`config.mk`:
```
export PLATFORM = ihp-sg13g2
export DESIGN_NAME = beam_scan_sequencer
export DESIGN_NICKNAME = d
export VERILOG_FILES = /design/src/rtl/beam_scan_sequencer.sv
export SDC_FILE = /design/constraint.sdc
export NUM_CORES = 1
export LEC_CHECK = 0
export BUFFER_PORTS_ARGS = -buffer_cell sg13g2_buf_2
export CORE_MARGIN = 17
export CORE_UTILIZATION = 35
export DETAILED_ROUTE_END_ITERATION = 16
export HOLD_SLACK_MARGIN = 0.15
export PLACE_DENSITY_LB_ADDON = 0.12
export SLEW_MARGIN = 20
export SYNTH_ARGS = -nofsm -noshare
export SYNTH_HDL_FRONTEND = slang
export SYNTH_SLANG_ARGS = --single-unit
```
`constraint.sdc`:
```
create_clock -name ISYSCLK -period 1.1 [get_ports ISYSCLK]
set_input_delay 0.22 -clock ISYSCLK [delete_from_list [all_inputs] [get_ports ISYSCLK]]
set_output_delay 0.22 -clock ISYSCLK [all_outputs]
set_load 0.02 [all_outputs]
```
`src/rtl/beam_scan_sequencer.sv`:
```
// Beam-steering scan sequencer: walks a 7-bit steering index through SETTLE/PING/LISTEN/STEP
// beams, with a serially loaded shadow config. Define ARPAS_BLANKING_EN for receiver ring-down blanking.
module beam_scan_sequencer (
    input  logic       ISYSCLK,
    input  logic       RSTALLD,
    input  logic       PADORUN,
    input  logic       REGDATA,
    input  logic       REGCLKS,
    input  logic       AREGSEL,
    output logic [1:0] PHAMUXS,
    output logic [4:0] TAPSELX,
    output logic       PINGDRV,
    output logic       ECHOGAT,
    output logic       NEXTSIG,
    output logic       FRAMEND,
    output logic       BUSYOUT
);

    localparam logic [6:0] MAX_IDX = 7'd67;

    typedef enum logic [2:0] {
        S_IDLE,
        S_SETTLE,
        S_PING,
        S_LISTEN,
        S_STEP
    } state_t;

    state_t      state_q;
    logic [7:0]  cnt_q;
    logic [6:0]  idx_q;
    logic        pingdrv_q;
    logic        echogat_q;
    logic        nextsig_q;
    logic        framend_q;
    logic        busy_q;
`ifdef ARPAS_BLANKING_EN
    logic [3:0]  blank_q;
`endif

    logic [6:0]  lastidx_q;
    logic [3:0]  pinglen_q;
    logic [7:0]  listlen_q;
    logic [18:0] shadow_q;
    logic [18:0] shadow_d;
    logic        pend_q;
    logic        pend_d;
    logic        rclk1_q, rclk2_q, rclk3_q;
    logic        sel1_q, sel2_q, sel3_q;

    logic        shift_edge;
    logic        sel_fall;
    logic        at_wrap;
    logic        apply;
    logic [6:0]  lastidx_d;

    always_comb begin
        shift_edge = rclk2_q & ~rclk3_q;
        sel_fall   = sel3_q & ~sel2_q;
        at_wrap    = (idx_q == lastidx_q);
        // Config may only switch between frames so a frame never mixes timings.
        apply      = pend_q && ((state_q == S_IDLE) || ((state_q == S_STEP) && at_wrap));
        shadow_d   = (shift_edge && sel2_q) ? {shadow_q[17:0], REGDATA} : shadow_q;
        pend_d     = sel_fall | (pend_q & ~apply);
        lastidx_d  = (shadow_q[18:12] > MAX_IDX) ? MAX_IDX : shadow_q[18:12];
    end

    always_ff @(posedge ISYSCLK or negedge RSTALLD) begin
        if (!RSTALLD) begin
            rclk1_q   <= 1'b0;
            rclk2_q   <= 1'b0;
            rclk3_q   <= 1'b0;
            sel1_q    <= 1'b0;
            sel2_q    <= 1'b0;
            sel3_q    <= 1'b0;
            shadow_q  <= '0;
            pend_q    <= 1'b0;
            lastidx_q <= MAX_IDX;
            pinglen_q <= 4'd3;
            listlen_q <= 8'd255;
        end else begin
            rclk1_q  <= REGCLKS;
            rclk2_q  <= rclk1_q;
            rclk3_q  <= rclk2_q;
            sel1_q   <= AREGSEL;
            sel2_q   <= sel1_q;
            sel3_q   <= sel2_q;
            shadow_q <= shadow_d;
            pend_q   <= pend_d;
            if (apply) begin
                lastidx_q <= lastidx_d;
                pinglen_q <= shadow_q[11:8];
                listlen_q <= shadow_q[7:0];
            end
        end
    end

    always_ff @(posedge ISYSCLK or negedge RSTALLD) begin
        if (!RSTALLD) begin
            state_q   <= S_IDLE;
            cnt_q     <= '0;
            idx_q     <= '0;
            pingdrv_q <= 1'b0;
            echogat_q <= 1'b0;
            nextsig_q <= 1'b0;
            framend_q <= 1'b0;
            busy_q    <= 1'b0;
`ifdef ARPAS_BLANKING_EN
            blank_q   <= '0;
`endif
        end else begin
            case (state_q)
                S_IDLE: begin
                    if (apply) begin
                        idx_q <= '0;
                    end
                    if (PADORUN) begin
                        state_q <= S_SETTLE;
                        cnt_q   <= 8'd1;
                        busy_q  <= 1'b1;
                    end
                end
                S_SETTLE: begin
                    if (cnt_q == 8'd0) begin
                        state_q   <= S_PING;
                        cnt_q     <= {4'd0, pinglen_q};
                        pingdrv_q <= 1'b1;
                    end else begin
                        cnt_q <= cnt_q - 8'd1;
                    end
                end
                S_PING: begin
                    if (cnt_q == 8'd0) begin
                        state_q   <= S_LISTEN;
                        cnt_q     <= listlen_q;
                        pingdrv_q <= 1'b0;
`ifdef ARPAS_BLANKING_EN
                        blank_q   <= pinglen_q;
                        echogat_q <= 1'b0;
`else
                        echogat_q <= 1'b1;
`endif
                    end else begin
                        cnt_q <= cnt_q - 8'd1;
                    end
                end
                S_LISTEN: begin
`ifdef ARPAS_BLANKING_EN
                    // Gate opens once the transducer ring-down window has elapsed.
                    if (!echogat_q) begin
                        if (blank_q == 4'd0) begin
                            echogat_q <= 1'b1;
                        end else begin
                            blank_q <= blank_q - 4'd1;
                        end
                    end
`endif
                    if (cnt_q == 8'd0) begin
                        state_q   <= S_STEP;
                        echogat_q <= 1'b0;
                        nextsig_q <= 1'b1;
                        framend_q <= at_wrap;
                    end else begin
                        cnt_q <= cnt_q - 8'd1;
                    end
                end
                S_STEP: begin
                    nextsig_q <= 1'b0;
                    framend_q <= 1'b0;
                    idx_q     <= at_wrap ? 7'd0 : idx_q + 7'd1;
                    if (PADORUN) begin
                        state_q <= S_SETTLE;
                        cnt_q   <= 8'd1;
                    end else begin
                        state_q <= S_IDLE;
                        busy_q  <= 1'b0;
                    end
                end
                default: begin
                    state_q   <= S_IDLE;
                    pingdrv_q <= 1'b0;
                    echogat_q <= 1'b0;
                    nextsig_q <= 1'b0;
                    framend_q <= 1'b0;
                    busy_q    <= 1'b0;
                end
            endcase
        end
    end

    assign PHAMUXS = idx_q[1:0];
    assign TAPSELX = idx_q[6:2];
    assign PINGDRV = pingdrv_q;
    assign ECHOGAT = echogat_q;
    assign NEXTSIG = nextsig_q;
    assign FRAMEND = framend_q;
    assign BUSYOUT = busy_q;

endmodule

```
==> impl_metrics.yaml, run 1 <==
sta:
  fmax_mhz: 822
  holdWs_ns: 0.195
  drv_fanout: 1
  max_slew_margin: 0.892
  setup_violations: 25
  finClkSkew_ns: 0.00528
  rsz0062_at_grt: "yes"
  maxSlewViolCount: 0
  fin_ws_ns: -0.116
  fin_crit_sh: 1.11
  tightest_slew_ns: 0.270
  finalHoldViolCount: 0
  period_needed_ns: 1.22
place:
  post-place-ws_ns: -0.147
  place_hpwl_mm: 6.75
  dp_cells: 371
  portBuffers: 17
  gp_congestion: 0.454
critical_path:
  critPathArrivalTime_ns: 1.43
  critPathKind: "flip-flop to flip-flop"
  critPathRequiredTime_ns: 1.31
  cp-end-kind: "flip-flop"
  worstSetupStartpointType: "flip-flop"
  cp_max_fo: 8
drt:
  firstDrtPassIters: 4
  vias: 2415
  drt_iter0_markers: 126
  vias_per_cell: 5.76
  wl_mm: 9.51
  drc: 0
  drt-wirelength-per-cell_um: 22.7
  ant_nets: 0
layout:
  diodes: 0
  layout_common_cells: "60 x buf_1, 58 x dfrbpq_1, 37 x buf_2"
  nets: 412
  multiInputGateArea_mm2: 0.00220
  layout_commonest_cell: "buf_1"
  fill_cells: 965
  regArea_mm2: 0.00335
  area_growth_pct: 23.6
  drive_gt1_frac: 0.210
  fin_util: 0.447
  layout.cells.non_filler: 419
global_routing:
  overflow: 0
  grt_pass1_vias: 2586
  grt_max_degree: 17
  grt_usage: 0.0530
  grt_pass1_wl_mm: 15.6
  antenna_found_initial: 0
die:
  initial_core_util: 0.361
  die_y_um: 162
  tapCellCount: 0
  num_rows: 33
  die-area_mm2: 0.0263
  core-area_mm2: 0.0159
  chipWidth_um: 162
  num_io_pins: 18
power:
  p_leak_nw: 591
  peakVddDrop_mv: 12.1
  report.power.total_mw: 5.51
  powerDensity_mw_per_mm2: 774
synth:
  synth_xor_area_frac: 0.0328
  synth_seq_cells: 68
  syn-cell-area_mm2: 0.00576
  synth.distinct_cells: 32
  yosysSeqAreaShare: 0.579
  syn-num-nets: 299
  yosysWarnings: 1
  synthCells: 293
  synth_compound_area_frac: 0.0920
  yosys.area.top_type_share: 0.579
  muxShareOfSynthArea: 0.0949
  synth_comb_area_leader: "simple AND/OR/NAND/NOR gates"
  synth_area_per_cell_um2: 19.6
  synth_area_leaders: "dfrbpq_1 58%, mux2_1 9.1%, o21ai_1 5.2%"
  synth_top_area_cell: "dfrbpq_1"
  yosys.area_share.simple: 0.154
cts:
  cts_root_buf: "buf_4"
  h-tree-depth: 4
  clk-insertion-delay-late_ns: 0.33
  clk_path_buf_depth: 2
  numCtsBuffers: 17
  clk_pin_slew_ns: 0.03
  cts_tree: "built"
  cts.sink_count: 68
run_status:
  failed_checks: "fanout limit, setup timing"
  status: "finished with violations"
flow_run:
  maxCapViolCount: 0
worst_hold_path:
  worstHoldPathType: "flip-flop to flip-flop"
## metrics by stage
| step | setup TNS [ns] | area (µm²) |
|---|---|---|
| floorplan | -2.28 | 5760 |
| global placement | -2.85 | 6370 |
| detailed placement | -3.13 | 6370 |
| CTS | -2.55 | 6970 |
| global route | -4.10 | 7110 |
| finish | -2.13 | 7110 |
## synth_stat cells
| master | number |
|---|---|
| nand2b_2 | 1 |
| a21oi_1 | 13 |
| buf_2 | 1 |
| or4_1 | 1 |
| and3_1 | 1 |
| o21ai_1 | 33 |
| nand2b_1 | 6 |
| inv_1 | 18 |
| nor3_1 | 3 |
| nand3b_1 | 2 |
| a21o_1 | 4 |
| mux2_1 | 29 |
| mux2_2 | 1 |
| nand2_1 | 22 |
| dfrbpq_1 | 68 |
| or2_1 | 4 |
| nor2_1 | 22 |
| a221oi_1 | 2 |
| buf_1 | 7 |
| nor4_1 | 6 |
| and2_1 | 1 |
| nor4_2 | 3 |
| xnor2_1 | 6 |
| nor2b_1 | 11 |
| xor2_1 | 7 |
| buf_8 | 5 |
| or3_1 | 2 |
| nand3_1 | 5 |
| a22oi_1 | 3 |
| nor2b_2 | 1 |
| nand4_1 | 4 |
| or3_2 | 1 |
## power by group
part	switching, mW	internal, mW
clock network	0.729	1.16
registers	0.0250	3.44
logic	0.0976	0.0594
total	0.852	4.66
## timing repair
item,CTS,global route
pin swaps,15,22
gates resized for setup,7,23
hold buffers,4,2
setup buffers,7,12
endpoints found under the hold margin,5,1
endpoints found under the setup margin,30,40
## per-layer routing
layer	part of all wire	wire, µm	track usage	vias to the layer above
Metal3	0.46	4410	0.0893	27
Metal5	0.00011	1	0	-
Metal2	0.53	5000	0.127	1086
Metal1	-	-	-	1300
Metal4	0.010	98	0	2
## registers in the layout, summed over array words and instances, names as in the netlist
signal	flops
listlen_q	8
FRAMEND	1
idx_q	7
rclk1_q	1
BUSYOUT	1
pinglen_q	4
sel3_q	1
rclk2_q	1
state_q	3
lastidx_q	7
sel1_q	1
cnt_q	8
sel2_q	1
ECHOGAT	1
PINGDRV	1
pend_q	1
NEXTSIG	1
rclk3_q	1
shadow_q	19
## worst paths after layout
check | start | endpoint | slack, ns | cells past startpoint
setup / recovery | idx_q[6]$_DFFE_PN0P_ | listlen_q[1]$_DFFE_PN1P_ | -0.12 | 6
hold / removal | sel1_q$_DFF_PN0_ | sel2_q$_DFF_PN0_ | 0.19 | 0
setup reg to reg | idx_q[6]$_DFFE_PN0P_ | listlen_q[1]$_DFFE_PN1P_ | -0.12 | 6
hold reg to reg | sel1_q$_DFF_PN0_ | sel2_q$_DFF_PN0_ | 0.19 | 0
max in group asynchronous | RSTALLD | BUSYOUT$_DFFE_PN0P_ | 0.64 | 3
min in group asynchronous | RSTALLD | sel3_q$_DFF_PN0_ | 0.21 | 2
## logic make-up (layout without fill, tap and decap cells)
group | count (synthesis) | count (layout)
flip-flops | 68 | 68
XOR/XNOR | 13 | 13
multiplexers | 30 | 30
AND/OR/NAND/NOR | 96 | 96
AO/OA/AOI/OAI | 55 | 55
buffers and inverters | 31 | 157
## layout make-up
class / count / area share
sequential: 68 / 0.471
multi-input combinational: 194 / 0.309
timing repair buffer: 107 / 0.140
clock buffer: 20 / 0.0581
inverter: 18 / 0.0138
clock inverter: 12 / 0.00918
## worst max-delay path, stage by stage (launching register included)
cell and delay, ns:
dfrbpq_2 0.19, xor2_1 0.10, nand4_1 0.14, o21ai_1 0.14
nor2b_2 0.23, buf_8 0.14, mux2_1 0.16
Note: power is estimated with default switching activity, not from simulation.
==> run 2: changes to the inputs <==
--- a/config.mk
+++ b/config.mk
@@ -5,7 +5,7 @@
 export SDC_FILE = /design/constraint.sdc
 export NUM_CORES = 1
 export LEC_CHECK = 0
-export BUFFER_PORTS_ARGS = -buffer_cell sg13g2_buf_2
+export BUFFER_PORTS_ARGS = -buffer_cell sg13g2_buf_4
 export CORE_MARGIN = 17
 export CORE_UTILIZATION = 35
 export DETAILED_ROUTE_END_ITERATION = 16
==> constraint.sdc (replaced) <==
create_clock -name ISYSCLK -period 1 [get_ports ISYSCLK]
set_input_delay 0.2 -clock ISYSCLK [delete_from_list [all_inputs] [get_ports ISYSCLK]]
set_output_delay 0.2 -clock ISYSCLK [all_outputs]
set_load 0.02 [all_outputs]
==> run 2 against run 1 <==
Critical path type unchanged. The run still ends with fanout limit, setup timing unresolved. Critical endpoint is now lastidx_q[4]$_DFFE_PN0P_. Critical path depth did not move. Via count rose by 0.25%. Fmax fell by 1.4%.
==> impl_metrics.yaml, run 2 (synthesized netlist as in run 1, its figures left out) <==
sta:
  maxSlewViolCount: 0
  holdWs_ns: 0.186
  finClkSkew_ns: 0.00449
  finalHoldViolCount: 0
  rsz0062_at_grt: "yes"
  drv_fanout: 1
  max_slew_margin: 0.900
  fmax_mhz: 811
  setup_violations: 37
  fin_setup_tns_ns: -5.54
  fin_crit_sh: 1.23
  fin_ws_ns: -0.233
  tightest_slew_ns: 0.251
  period_needed_ns: 1.23
die:
  initial_core_util: 0.361
  num_io_pins: 18
  die-area_mm2: 0.0263
  core-area_mm2: 0.0159
  die_y_um: 162
  num_rows: 33
  chipWidth_um: 162
  tapCellCount: 0
layout:
  layout_commonest_cell: "buf_1"
  area_growth_pct: 28.0
  drive_gt1_frac: 0.232
  layout.cells.non_filler: 423
  nets: 419
  layout_common_cells: "59 x buf_1, 53 x dfrbpq_1, 33 x o21ai_1"
  largest_register: "shadow_q"
  fill_cells: 960
  largest_reg_flops: 19
  reg.largest.list: "shadow_q: 19 flops, cnt_q: 8 flops, listlen_q: 8 flops"
  diodes: 0
drt:
  drc: 0
  drt-wirelength-per-cell_um: 22.6
  wl_mm: 9.58
  vias: 2421
  firstDrtPassIters: 4
  ant_nets: 0
  drt_iter0_markers: 120
  vias_per_cell: 5.72
cts:
  cts_root_buf: "buf_4"
  cts_tree: "built"
  numCtsBuffers: 17
  h-tree-depth: 4
  cts.sink_count: 68
  clk-insertion-delay-late_ns: 0.33
  clk_path_buf_depth: 2
  clk_pin_slew_ns: 0.03
critical_path:
  critPathKind: "flip-flop to flip-flop"
  cp_max_fo: 7
  worstPathCellList: "xor2_1 > nand4_1 > o21ai_1 > nor2b_2 > buf_8 > mux2_1"
  cp_top_family: "simple AND/OR/NAND/NOR gates"
  cp-end-kind: "flip-flop"
  cpPeakStageDelay_ns: 0.22
  worstSetupStartpointType: "flip-flop"
  critPathBufInv: 1
  slowest_stage: "nor2b_2"
  critPathRequiredTime_ns: 1.22
  critPathArrivalTime_ns: 1.45
worst_hold_path:
  worstHoldPathType: "input port to flip-flop"
power:
  p_leak_nw: 579
  powerDensity_mw_per_mm2: 816
  report.power.total_mw: 6.01
  peakVddDrop_mv: 12.8
run_status:
  failed_checks: "fanout limit, setup timing"
  status: "finished with violations"
global_routing:
  antenna_found_initial: 0
  grt_max_degree: 17
  grt_pass1_wl_mm: 15.7
  grt_usage: 0.0534
  overflow: 0
  grt_pass1_vias: 2577
place:
  gp_congestion: 0.453
  post-place-ws_ns: -0.236
  portBuffers: 17
  dp_cells: 380
  place_hpwl_mm: 6.90
flow_run:
  maxCapViolCount: 0
run 2: cell types whose count changed in the layout (fill, tap and decap cells not counted), sizes merged:
| cell | change |
|---|---|
| buf | +4 |
run 2: final cells by class:
type,instances,area (µm²),area share
Sequential cell,68,3360,0.456
Timing Repair Buffer,114,1260,0.171
Clock buffer,17,392,0.0532
Inverter,18,98.0,0.0133
Clock inverter,12,65.3,0.00886
Multi-Input combinational cell,194,2200,0.298
run 2: power by group:
| group | total, mW | switching (mW) | internal, mW |
|---|---|---|---|
| Sequential | 3.81 | 0.0292 | 3.79 |
| Clock | 2.02 | 0.781 | 1.24 |
| Combinational | 0.178 | 0.104 | 0.0733 |
| Total | 6.01 | 0.915 | 5.10 |
run 2: worst paths after layout:
path	from	slack, ns	depth (start not counted)	to
min in group asynchronous	RSTALLD	0.47	2	shadow_q[7]$_DFFE_PN0P_
setup reg to reg	idx_q[6]$_DFFE_PN0P_	-0.23	6	lastidx_q[4]$_DFFE_PN0P_
setup / recovery	idx_q[6]$_DFFE_PN0P_	-0.23	6	lastidx_q[4]$_DFFE_PN0P_
hold reg to reg	rclk1_q$_DFF_PN0_	0.19	0	rclk2_q$_DFF_PN0_
hold / removal	PADORUN	0.19	6	state_q[0]$_DFFE_PN0P_
max in group asynchronous	RSTALLD	0.23	4	rclk1_q$_DFF_PN0_
run 2: metrics by stage:
step	instance area, µm²	utilization
final	7370	0.463
after global routing	7370	0.463
after CTS	7370	0.463
after detailed placement	6550	0.411
after global placement	6550	0.411
after floorplan	5790	-
run 2: timing repair:
action | 4_1_cts | 5_1_grt
hold buffers | 5 | 0
endpoints found under the setup margin | 41 | 45
hold endpoints to repair | 5 | 0
gates cloned | 0 | 0
pin swaps | 20 | 8
gates resized for setup | 34 | 6
setup buffers | 14 | 3
run 2: layer usage:
metal | vias up | wire, µm | GRT usage | share of wire
Metal5 | - | 0 | 0 | 0
Metal4 | 0 | 154 | 0.000348 | 0.016
Metal3 | 28 | 4430 | 0.0906 | 0.46
Metal2 | 1075 | 5000 | 0.126 | 0.52
Metal1 | 1318 | - | - | -
run 2: worst min-delay path: cells and delay by family:
| kind | cells | cell delay [ns] |
|---|---|---|
| buffers and inverters | 3 | 0.17 |
| AOI/OAI and AO/OA | 2 | 0.07 |
| and+or+nand+nor | 1 | 0.04 |
==> run 3: changes to the inputs <==
--- a/config.mk
+++ b/config.mk
@@ -6,11 +6,12 @@
 export NUM_CORES = 1
 export LEC_CHECK = 0
 export BUFFER_PORTS_ARGS = -buffer_cell sg13g2_buf_4
-export CORE_MARGIN = 17
+export CORE_MARGIN = 35
 export CORE_UTILIZATION = 35
 export DETAILED_ROUTE_END_ITERATION = 16
 export HOLD_SLACK_MARGIN = 0.15
 export PLACE_DENSITY_LB_ADDON = 0.12
+export SETUP_SLACK_MARGIN = 0.15
 export SLEW_MARGIN = 20
 export SYNTH_ARGS = -nofsm -noshare
 export SYNTH_HDL_FRONTEND = slang
==> run 3 against run 2 <==
The flow still finishes with violations (fanout limit, setup timing). Via count is 0.99% higher. Combinational power hardly changed. Clock skew is 0.0034 ns higher. Critical path depth is 4 higher. Sequential share of layout area is 2.7 points lower. Setup slack worse by 0.016 ns. Sequential power hardly changed. Worst hold slack hardly changed. Cell count is 5.9% higher. Largest power group unchanged.
==> impl_metrics.yaml, run 3 (synthesized netlist as in run 1, its figures left out) <==
sta:
  maxSlewViolCount: 0
  fin_ws_ns: -0.249
  max_slew_margin: 0.883
  drv_fanout: 1
  tightest_slew_ns: 0.295
  setup_violations: 40
  fin_crit_sh: 1.25
  fin_setup_tns_ns: -6.51
  finClkSkew_ns: 0.00786
  fmax_mhz: 801
  finalHoldViolCount: 0
  period_needed_ns: 1.25
  rsz0062_at_grt: "yes"
cts:
  cts_root_buf: "buf_4"
  clk_pin_slew_ns: 0.03
  clk_path_buf_depth: 2
  h-tree-depth: 4
  cts.sink_count: 68
  numCtsBuffers: 17
  cts_tree: "built"
  clk-insertion-delay-late_ns: 0.33
die:
  tapCellCount: 0
  chipWidth_um: 198
  die-area_mm2: 0.0393
  num_rows: 33
  die_y_um: 198
  core-area_mm2: 0.0160
  num_io_pins: 18
  initial_core_util: 0.360
layout:
  largest_register: "shadow_q"
  nets: 441
  drive_gt1_frac: 0.266
  largest_reg_flops: 19
  layout_commonest_cell: "buf_1"
  layout.cells.non_filler: 448
  diodes: 0
  reg.largest.list: "shadow_q: 19 flops, cnt_q: 8 flops, listlen_q: 8 flops"
  fill_cells: 918
  area_growth_pct: 36.7
  layout_common_cells: "77 x buf_1, 46 x dfrbpq_1, 37 x buf_8"
drt:
  wl_metal4_um: 74
  ant_nets: 0
  wl_metal3_mm: 4.74
  drc: 0
  vias: 2445
  vias_per_cell: 5.46
  wl_mm: 10.4
  firstDrtPassIters: 4
  wirelength_metal2_mm: 5.61
  drt_iter0_markers: 77
  drt-wirelength-per-cell_um: 23.3
critical_path:
  critPathKind: "flip-flop to flip-flop"
  critPathRequiredTime_ns: 1.22
  cp-startpoint: "idx_q[1]$_DFFE_PN0P_"
  r2r-start: "idx_q[1]$_DFFE_PN0P_"
  critPathArrivalTime_ns: 1.47
  endpoint: "idx_q[0]$_DFFE_PN0P_"
  cp_max_fo: 2
  cp-end-kind: "flip-flop"
  worstSetupStartpointType: "flip-flop"
  ff2ff_setup_slack_ns: -0.25
  reg2reg_depth: 10
  regToRegEndpoint: "idx_q[0]$_DFFE_PN0P_"
worst_hold_path:
  worstHoldPathType: "input port to flip-flop"
global_routing:
  antenna_found_initial: 0
  grt_pass1_vias: 2665
  grt_pass1_wl_mm: 16.6
  overflow: 0
  grt_max_degree: 17
  grt_usage: 0.0373
place:
  gp_congestion: 0.465
  place_hpwl_mm: 7.36
  dp_cells: 388
  portBuffers: 17
flow_run:
  maxCapViolCount: 0
run_status:
  status: "finished with violations"
  failed_checks: "fanout limit, setup timing"
power:
  peakVddDrop_mv: 10.1
  p_leak_nw: 567
  powerDensity_mw_per_mm2: 773
[run 3: cell count changes in the layout (fill, tap and decap cells not counted), sizes merged]
cell / delta
buf: +26
dlygate4sd3: -1
[run 3: layout make-up]
cell class | count | area [µm²] | share of cell area
flip-flops and latches | 68 | 3370 | 0.428
repair buffers | 136 | 1690 | 0.215
clock buffers | 20 | 414 | 0.0526
inverters | 18 | 98.0 | 0.0124
multi-input cells | 194 | 2230 | 0.283
clock inverters | 12 | 65.3 | 0.00830
[run 3: how the worst min path moves through the flow]
| stage | start | slack [ns] | endpoint | cells past startpoint |
|---|---|---|---|---|
| floorplan | rclk1_q$_DFF_PN0_ | 0.18 | rclk2_q$_DFF_PN0_ | 0 |
| global placement | sel1_q$_DFF_PN0_ | 0.18 | sel2_q$_DFF_PN0_ | 0 |
| detailed placement | sel1_q$_DFF_PN0_ | 0.19 | sel2_q$_DFF_PN0_ | 0 |
| CTS | PADORUN | 0.18 | state_q[0]$_DFFE_PN0P_ | 6 |
| global route | PADORUN | 0.17 | state_q[0]$_DFFE_PN0P_ | 6 |
| finish | PADORUN | 0.19 | state_q[0]$_DFFE_PN0P_ | 6 |
[run 3: power by group]
group          switching [mW]  internal, mW  total, mW
Clock                   0.822          1.27       2.10
Sequential             0.0270          3.79       3.81
Combinational           0.105        0.0716      0.176
[run 3: through the flow]
step                total power, mW  hold slack [ns]  utilization  setup WS [ns]  instance area [µm²]
global placement               4.02            0.185        0.414         -0.215                 6630
global route                   6.28            0.172        0.492         -0.304                 7870
finish                         6.08            0.185        0.492         -0.249                 7870
CTS                            6.14            0.175        0.477         -0.227                 7630
floorplan                      3.92            0.184            -         -0.216                 5800
detailed placement             4.02            0.187        0.414         -0.234                 6630
[run 3: critical path: stages (launching register included)]
cell and delay [ns]:
dfrbpq_2 0.20, xor2_1 0.11, nand4_1 0.15, o21ai_1 0.15, buf_1 0.10, buf_1 0.06, buf_1 0.07, buf_2 0.08
buf_8 0.07, nor4_1 0.03, a21o_1 0.11
[run 3: routing by layer]
| layer | track usage | vias to the layer above | share of wire |
|---|---|---|---|
| Metal1 | - | 1357 | - |
| Metal2 | 0.0867 | 1066 | 0.54 |
| Metal3 | 0.0641 | 22 | 0.45 |
| Metal4 | 0.000445 | 0 | 0.0071 |
| Metal5 | 0 | - | 0 |
[run 3: what timing repair did]
action / 4_1_cts / 5_1_grt
hold endpoints to repair: 4 / 0
hold buffers: 4 / 0
setup buffers: 15 / 9
cloned: 0 / 0
setup endpoints to repair: 54 / 59
pin swaps: 17 / 16
resized for setup: 53 / 26
